File: config.mk
export PLATFORM = asap7
export DESIGN_NAME = operand_stage
export DESIGN_NICKNAME = d
export VERILOG_FILES = /design/src/rtl/cvp_pkg.sv /design/src/rtl/operand_skid_buf.sv /design/src/rtl/operand_stage.sv
export SDC_FILE = /design/constraint.sdc
export NUM_CORES = 2
export LEC_CHECK = 0
export BUFFER_PORTS_ARGS = -buffer_cell BUFx2_ASAP7_75t_R
export CAP_MARGIN = 10
export CORE_ASPECT_RATIO = 1.5
export CORE_MARGIN = 1.5
export CORE_UTILIZATION = 45
export CORNER = TC
export CTS_CLUSTER_DIAMETER = 50
export DETAILED_ROUTE_END_ITERATION = 12
export GPL_ROUTABILITY_DRIVEN = 0
export PLACE_DENSITY = 0.74
export SYNTH_ARGS = -nofsm -noshare
export SYNTH_HDL_FRONTEND = slang
export SYNTH_SLANG_ARGS = --single-unit
File: constraint.sdc
# times in ps, capacitances in fF
create_clock -name clk -period 300 [get_ports clk]
set_input_delay 45 -clock clk [delete_from_list [all_inputs] [get_ports clk]]
set_output_delay 45 -clock clk [all_outputs]
set_load 5 [all_outputs]
File: src/rtl/cvp_pkg.sv
// Shared opcode table, occupancy states and operand-class helper for the operand stage.
package cvp_pkg;

  localparam logic [3:0] OP_VADD = 4'd0;
  localparam logic [3:0] OP_VDOT = 4'd1;
  localparam logic [3:0] OP_SMUL = 4'd2;
  localparam logic [3:0] OP_SST  = 4'd3;
  localparam logic [3:0] OP_VLD  = 4'd4;
  localparam logic [3:0] OP_VST  = 4'd5;
  localparam logic [3:0] OP_SLL  = 4'd6;
  localparam logic [3:0] OP_SLH  = 4'd7;
  localparam logic [3:0] OP_J    = 4'd8;
  localparam logic [3:0] OP_NOP  = 4'd15;

  typedef enum logic [1:0] {
    OCC_EMPTY = 2'd0,
    OCC_ONE   = 2'd1,
    OCC_TWO   = 2'd2
  } occ_e;

  // 1 when source n (1 or 2) of this opcode reads the vector file.
  function automatic logic is_vec_src(input logic [3:0] functype, input logic [1:0] n);
    logic r_vec;
    r_vec = 1'b0;
    case (functype)
      OP_VADD, OP_VDOT: r_vec = 1'b1;
      OP_SMUL:          r_vec = (n == 2'd1);
      default:          r_vec = 1'b0;
    endcase
    return r_vec;
  endfunction

endpackage

File: src/rtl/operand_skid_buf.sv
// Generic 2-entry valid/ready buffer (main + skid register) with registered in_ready/out_valid.
module operand_skid_buf
  import cvp_pkg::*;
#(
  parameter int             W       = 8,
  parameter logic [W-1:0]   RST_VAL = '0
) (
  input  logic         clk,
  input  logic         rst_n,
  input  logic         in_valid,
  output logic         in_ready,
  input  logic [W-1:0] in_data,
  output logic         out_valid,
  input  logic         out_ready,
  output logic [W-1:0] out_data
);

  occ_e         r_state;
  occ_e         w_state_nxt;
  logic         r_in_ready;
  logic         r_out_valid;
  logic [W-1:0] r_main;
  logic [W-1:0] r_skid;
  logic         w_accept;
  logic         w_deliver;
  logic         w_load_main_in;
  logic         w_load_main_skid;
  logic         w_load_skid;

  assign w_accept  = in_valid && r_in_ready;
  assign w_deliver = r_out_valid && out_ready;

  // Occupancy next-state and register load selects.
  always_comb begin
    w_state_nxt      = r_state;
    w_load_main_in   = 1'b0;
    w_load_main_skid = 1'b0;
    w_load_skid      = 1'b0;
    case (r_state)
      OCC_EMPTY: begin
        if (w_accept) begin
          w_state_nxt    = OCC_ONE;
          w_load_main_in = 1'b1;
        end else begin
          w_state_nxt = OCC_EMPTY;
        end
      end
      OCC_ONE: begin
        if (w_accept && w_deliver) begin
          w_state_nxt    = OCC_ONE;
          w_load_main_in = 1'b1;
        end else if (w_accept) begin
          w_state_nxt = OCC_TWO;
          w_load_skid = 1'b1;
        end else if (w_deliver) begin
          w_state_nxt = OCC_EMPTY;
        end else begin
          w_state_nxt = OCC_ONE;
        end
      end
      OCC_TWO: begin
        if (w_deliver) begin
          w_state_nxt      = OCC_ONE;
          w_load_main_skid = 1'b1;
        end else begin
          w_state_nxt = OCC_TWO;
        end
      end
      default: w_state_nxt = OCC_EMPTY;
    endcase
  end

  // State plus handshake flags, both derived from the next occupancy so they are registered.
  always_ff @(posedge clk or negedge rst_n) begin
    if (!rst_n) begin
      r_state     <= OCC_EMPTY;
      r_in_ready  <= 1'b1;
      r_out_valid <= 1'b0;
    end else begin
      r_state     <= w_state_nxt;
      r_in_ready  <= (w_state_nxt != OCC_TWO);
      r_out_valid <= (w_state_nxt != OCC_EMPTY);
    end
  end

  // Data registers; the skid entry always drains into main so order is preserved.
  always_ff @(posedge clk or negedge rst_n) begin
    if (!rst_n) begin
      r_main <= RST_VAL;
      r_skid <= RST_VAL;
    end else begin
      if (w_load_main_in) begin
        r_main <= in_data;
      end else if (w_load_main_skid) begin
        r_main <= r_skid;
      end else begin
        r_main <= r_main;
      end
      if (w_load_skid) begin
        r_skid <= in_data;
      end else begin
        r_skid <= r_skid;
      end
    end
  end

  assign in_ready  = r_in_ready;
  assign out_valid = r_out_valid;
  assign out_data  = r_main;

endmodule

File: src/rtl/operand_stage.sv
// Operand-select stage: writeback forwarding and opcode-driven op1/op2 selection,
// registered through a 2-entry skid buffer toward execute.
module operand_stage
  import cvp_pkg::*;
#(
  parameter int LANES      = 16,
  parameter int LANE_W     = 16,
  parameter int REG_IDX_W  = 3,
  parameter int SMUL_BCAST = 0
) (
  input  logic                        clk,
  input  logic                        rst_n,
  input  logic                        in_valid,
  output logic                        in_ready,
  input  logic [3:0]                  functype,
  input  logic [REG_IDX_W-1:0]        rs1_idx,
  input  logic [REG_IDX_W-1:0]        rs2_idx,
  input  logic [LANES*LANE_W-1:0]     vec_data1,
  input  logic [LANES*LANE_W-1:0]     vec_data2,
  input  logic [LANE_W-1:0]           sc_data1,
  input  logic [LANE_W-1:0]           sc_data2,
  input  logic [7:0]                  immediate,
  input  logic [5:0]                  offset,
  input  logic [11:0]                 jump_off,
  input  logic [15:0]                 pc,
  input  logic                        wb_valid,
  input  logic                        wb_is_vec,
  input  logic [REG_IDX_W-1:0]        wb_idx,
  input  logic [LANES*LANE_W-1:0]     wb_data,
  output logic                        out_valid,
  input  logic                        out_ready,
  output logic [3:0]                  out_functype,
  output logic [LANES*LANE_W-1:0]     op1,
  output logic [LANES*LANE_W-1:0]     op2
);

  localparam int VEC_W = LANES * LANE_W;
  localparam int BUF_W = 4 + 2 * VEC_W;

  logic              w_hit1;
  logic              w_hit2;
  logic [VEC_W-1:0]  w_vec1;
  logic [VEC_W-1:0]  w_vec2;
  logic [LANE_W-1:0] w_sc1;
  logic [LANE_W-1:0] w_sc2;
  logic [LANE_W-1:0] w_off_ext;
  logic [15:0]       w_jmp_ext;
  logic [VEC_W-1:0]  w_smul_op2;
  logic [VEC_W-1:0]  w_op1;
  logic [VEC_W-1:0]  w_op2;
  logic [BUF_W-1:0]  w_out_data;

  // A hit requires the writeback file to match the class this opcode reads for that source.
  assign w_hit1 = wb_valid && (wb_idx == rs1_idx) && (wb_is_vec == is_vec_src(functype, 2'd1));
  assign w_hit2 = wb_valid && (wb_idx == rs2_idx) && (wb_is_vec == is_vec_src(functype, 2'd2));

  assign w_vec1 = w_hit1 ? wb_data : vec_data1;
  assign w_vec2 = w_hit2 ? wb_data : vec_data2;
  assign w_sc1  = w_hit1 ? wb_data[LANE_W-1:0] : sc_data1;
  assign w_sc2  = w_hit2 ? wb_data[LANE_W-1:0] : sc_data2;

  assign w_off_ext  = {{(LANE_W-6){offset[5]}}, offset};
  assign w_jmp_ext  = {{4{jump_off[11]}}, jump_off};
  assign w_smul_op2 = (SMUL_BCAST != 0) ? {LANES{w_sc2}} : VEC_W'(w_sc2);

  // Operand select by opcode; unknown codes pass through with zero operands.
  always_comb begin
    w_op1 = '0;
    w_op2 = '0;
    case (functype)
      OP_VADD, OP_VDOT: begin
        w_op1 = w_vec1;
        w_op2 = w_vec2;
      end
      OP_SMUL: begin
        w_op1 = w_vec1;
        w_op2 = w_smul_op2;
      end
      OP_VLD, OP_VST, OP_SST: begin
        w_op1 = VEC_W'(w_sc1);
        w_op2 = VEC_W'(w_off_ext);
      end
      OP_SLL, OP_SLH: begin
        w_op1 = VEC_W'(w_sc1);
        w_op2 = VEC_W'(immediate);
      end
      OP_J: begin
        w_op1 = VEC_W'(pc);
        w_op2 = VEC_W'(w_jmp_ext);
      end
      default: begin
        w_op1 = '0;
        w_op2 = '0;
      end
    endcase
  end

  operand_skid_buf #(
    .W       (BUF_W),
    .RST_VAL ({OP_NOP, {(2*VEC_W){1'b0}}})
  ) u_skid (
    .clk       (clk),
    .rst_n     (rst_n),
    .in_valid  (in_valid),
    .in_ready  (in_ready),
    .in_data   ({functype, w_op1, w_op2}),
    .out_valid (out_valid),
    .out_ready (out_ready),
    .out_data  (w_out_data)
  );

  assign {out_functype, op1, op2} = w_out_data;

endmodule

==> parameters.txt <==
Parameter                              Value

Run status
  Status    finished with violations
  Violated checks    negative setup slack

Worst setup path
  RR Startpoint    u_skid.r_state[1]
  Category of the worst setup path capture point    register
  Worst path max stage delay    66 ps
  Capture instance of the worst register-to-register path    u_skid.out_data[173]
  Data arrival time of the critical path    410 ps
  Cells along the critical path    BUFx3, OR4x2, BUFx3, BUFx12f, BUFx6f, NAND2x1, OA211x2, AO21x1
  Critical path's most frequent cell    BUFx3_ASAP7_75t_R
  Crit-path max FO    21
  Register-to-Register Path Depth    8
  Required time at the worst-slack endpoint    372 ps
  Worst setup path start    u_skid.r_state[1]
  Endpoint of the most critical setup path    u_skid.out_data[173]
  Category of the critical setup timing path    reg -> reg
  Critical Path Start Type    register
  CP max-delay cell    DFFASRHQNx1_ASAP7_75t_R
  Setup slack on the worst flop-to-flop path    -38 ps

Drt
  Number of iterations in the first detailed-routing pass    8
  Final ANT Viol Nets    0
  Post-route DRC    0
  Number of DRC markers in iteration 0    2,260
  Wire length per cell after detailed routing    3.22 um
  Final WL    33,500 um
  Detail-routed via count per cell    7.70
  Vias    80,100

Pwr
  Maximum vdd drop    6.54 mV
  Total power divided by cell area    16,500 nW/um^2
  Static power due to leakage    0.990 uW

Synth
  Fraction of synthesis flops using an asynchronous set or reset pin    100%
  Area fraction in compound gates after synthesis    24.2%
  Combined area of all synthesized cells    865 sq um
  Sequential cell area fraction in the yosys report    45.4%
  Share of the synthesized area in the top cell type    45.4%
  Post-synthesis cell count    6,561
  Adder and majority gate portion of the synthesized area    0%
  Cells taking the most area after synthesis    DFFASRHQNx1_ASAP7_75t_R (45%), AND2x2_ASAP7_75t_R (11%), AO21x1_ASAP7_75t_R (9.3%)
  Main synth FF type    DFFASRHQNx1_ASAP7_75t_R
  Top cell type by total area after synthesis    DFFASRHQNx1_ASAP7_75t_R
  Dominant combinational cell family by area after synthesis    compound AO/OA/AOI/OAI gates
  Xor and xnor area share after synthesis    0.261%
  Post-synth cell types    40
  Synthesized area per cell    0.132 sq um
  Flops & latches, synth    1,036
  Area share of and/or/nand/nor cells after synthesis    20.1%
  Synth warnings    1

Timing
  Pins over their slew limit    0
  RSZ-0062 raised after global routing    yes
  Worst-case headroom to the max-slew limit    21.0%
  Achievable frequency    2960 MHz
  Tmin final    338 ps
  Fraction of the cycle the final worst path needs    113%
  Final setup fails    944
  Clock Skew    9.98 ps
  Hold slack final    13.0 ps
  Tightest Pin Transition    253 ps
  Final setup TNS    -15,138 ps
  Post-layout worst setup margin    -37.8 ps
  Final Hold Fails    0

Global routing
  Global-route usage over all layers    17.4%
  Overflow left after global routing    0
  Number of global-route vias before repair    71,100
  Pin count of the biggest net entering global routing    99
  Global-route wire length before repair    46,600 um

Floorplanning
  Area enclosed by the die boundary    2200 sq um
  Floorplan die width    38.8 um
  IO Pins    1,379
  Die Ht    56.7 um
  Core region area    1910 sq um
  Starting utilization of the core area    45.2%
  Number of placement rows    198

Finish
  Commonest non-fill, non-tap cell in the layout    BUFx2_ASAP7_75t_R
  Non-filler cells in the finished layout    10,400
  Fraction of final layout cells sized beyond drive strength 1    48.7%
  Layout area overhead    32.0%
  Most frequent cells in the layout    BUFx2_ASAP7_75t_R (2,351), AND2x2_ASAP7_75t_R (1,110), DFFASRHQNx1_ASAP7_75t_R (1,036), TIEHIx1_ASAP7_75t_R (1,036), INVx1_ASAP7_75t_R (1,015)
  Final layout net count    10,700
  Post-route design area    1140 sq um
  Diode insertion count for antenna repair    0

Placement
  Post-Place Worst Slack    -51.0 ps
  HPWL after detailed placement    25,300 um
  Total instance count after detailed placement    9,301
  Placement-stage cell area    1030 sq um
  Port Buffers    1,378

Clock network
  Number of H-tree levels    2
  Clock tree from TritonCTS    built
  Clock-pin slew reported for the worst setup and hold paths after clock tree synthesis    18 ps
  Clk sinks    1,036
  Total clock buffers created by CTS    52
  Clock latency at the later pin of the worst-skew pair    95 ps
  Maximum buffer depth of the clock tree    3
  Clock Root Buffer    BUFx16f_ASAP7_75t_R

Hold path
  Min-Delay Path Class    in -> reg

Run
  Max-Cap Viols    0
metrics by stage:
step | total power, uW | utilization [%]
after floorplan | 12500 | -
after global placement | 14800 | 53.8
after detailed placement | 14900 | 53.8
after CTS | 18700 | 59.4
after global routing | 19300 | 59.7
final | 18900 | 59.7
what timing repair did:
action | CTS | global route
pin swaps | 3 | 8
hold buffers | 967 | 0
setup buffers | 7 | 10
gates cloned | 13 | 12
hold endpoints to repair | 995 | 0
setup endpoints to repair | 1029 | 1020
gates resized for setup | 100 | 41
synthesized netlist by cell type, drive strengths merged, types with 9 or more instances:
| master | n |
|---|---|
| DFFASRHQN | 1036 |
| AND4 | 39 |
| AND3 | 305 |
| AO21 | 916 |
| OR5 | 9 |
| AO221 | 122 |
| BUF | 534 |
| OA22 | 10 |
| OA21 | 396 |
| AND2 | 1112 |
| OR2 | 15 |
| OA211 | 378 |
| OA31 | 20 |
| NOR2 | 13 |
| OR3 | 10 |
| OR4 | 25 |
| NAND2 | 428 |
| INV | 1017 |
| AO22 | 124 |
where the power goes:
part           leakage, uW  total, uW  internal (uW)  switching, uW
logic                0.789       9240           4250           4990
clock network       0.0451       3520           2040           1480
registers            0.156       6110           5340            764
worst max-delay path: cells and delay by family, from the launching register on:
family                 cells  cell delay [ps]
AOI/OAI and AO/OA          2               44
buffers and inverters      4              110
DFF                        1               66
and+or+nand+nor            2               62
kinds of logic after synthesis:
family,Yosys count
buffers and inverters,1551
AO/OA/AOI/OAI,1996
flip-flops,1036
AND/OR/NAND/NOR,1963
other,1
XOR/XNOR,14
area by class of cell:
class                      count  area (sq um)
fill                        9211           770
sequential                  1036           393
multi-input combinational   3973           386
timing repair buffer        2751           229
tie                         1036          45.3
inverter                    1017          44.5
clock buffer                  81          27.3
tap                          496          14.5
clock inverter                15          1.50
layer usage:
layer	up-vias	global-route usage [%]	routed length, um
M6	14	0	12
M3	9159	35.1	16000
M5	38	5.96	1980
M4	1169	8.12	6350
M1	27100	-	-
M2	42700	36.3	9190
M7	-	0.0450	15
sequential cells by signal (all words and copies together) (netlist names):
register,cells
u_skid.in_ready,1
u_skid.out_data,516
u_skid.out_valid,1
u_skid.r_skid,516
u_skid.r_state,2
worst min path at each step:
| stage | from | to | cells after the start | slack [ps] |
|---|---|---|---|---|
| floorplan | rst_n | u_skid.in_ready | 0 | 18 |
| global placement | u_skid.r_skid[6] | u_skid.r_skid[6] | 1 | 56 |
| detailed placement | u_skid.r_skid[6] | u_skid.r_skid[6] | 1 | 57 |
| CTS | vec_data2[184] | u_skid.r_skid[184] | 4 | 0.04 |
| global route | wb_data[224] | u_skid.r_skid[480] | 4 | 6 |
| finish | wb_data[183] | u_skid.r_skid[183] | 4 | 13 |
No activity file was read; power rests on OpenSTA's default activity.
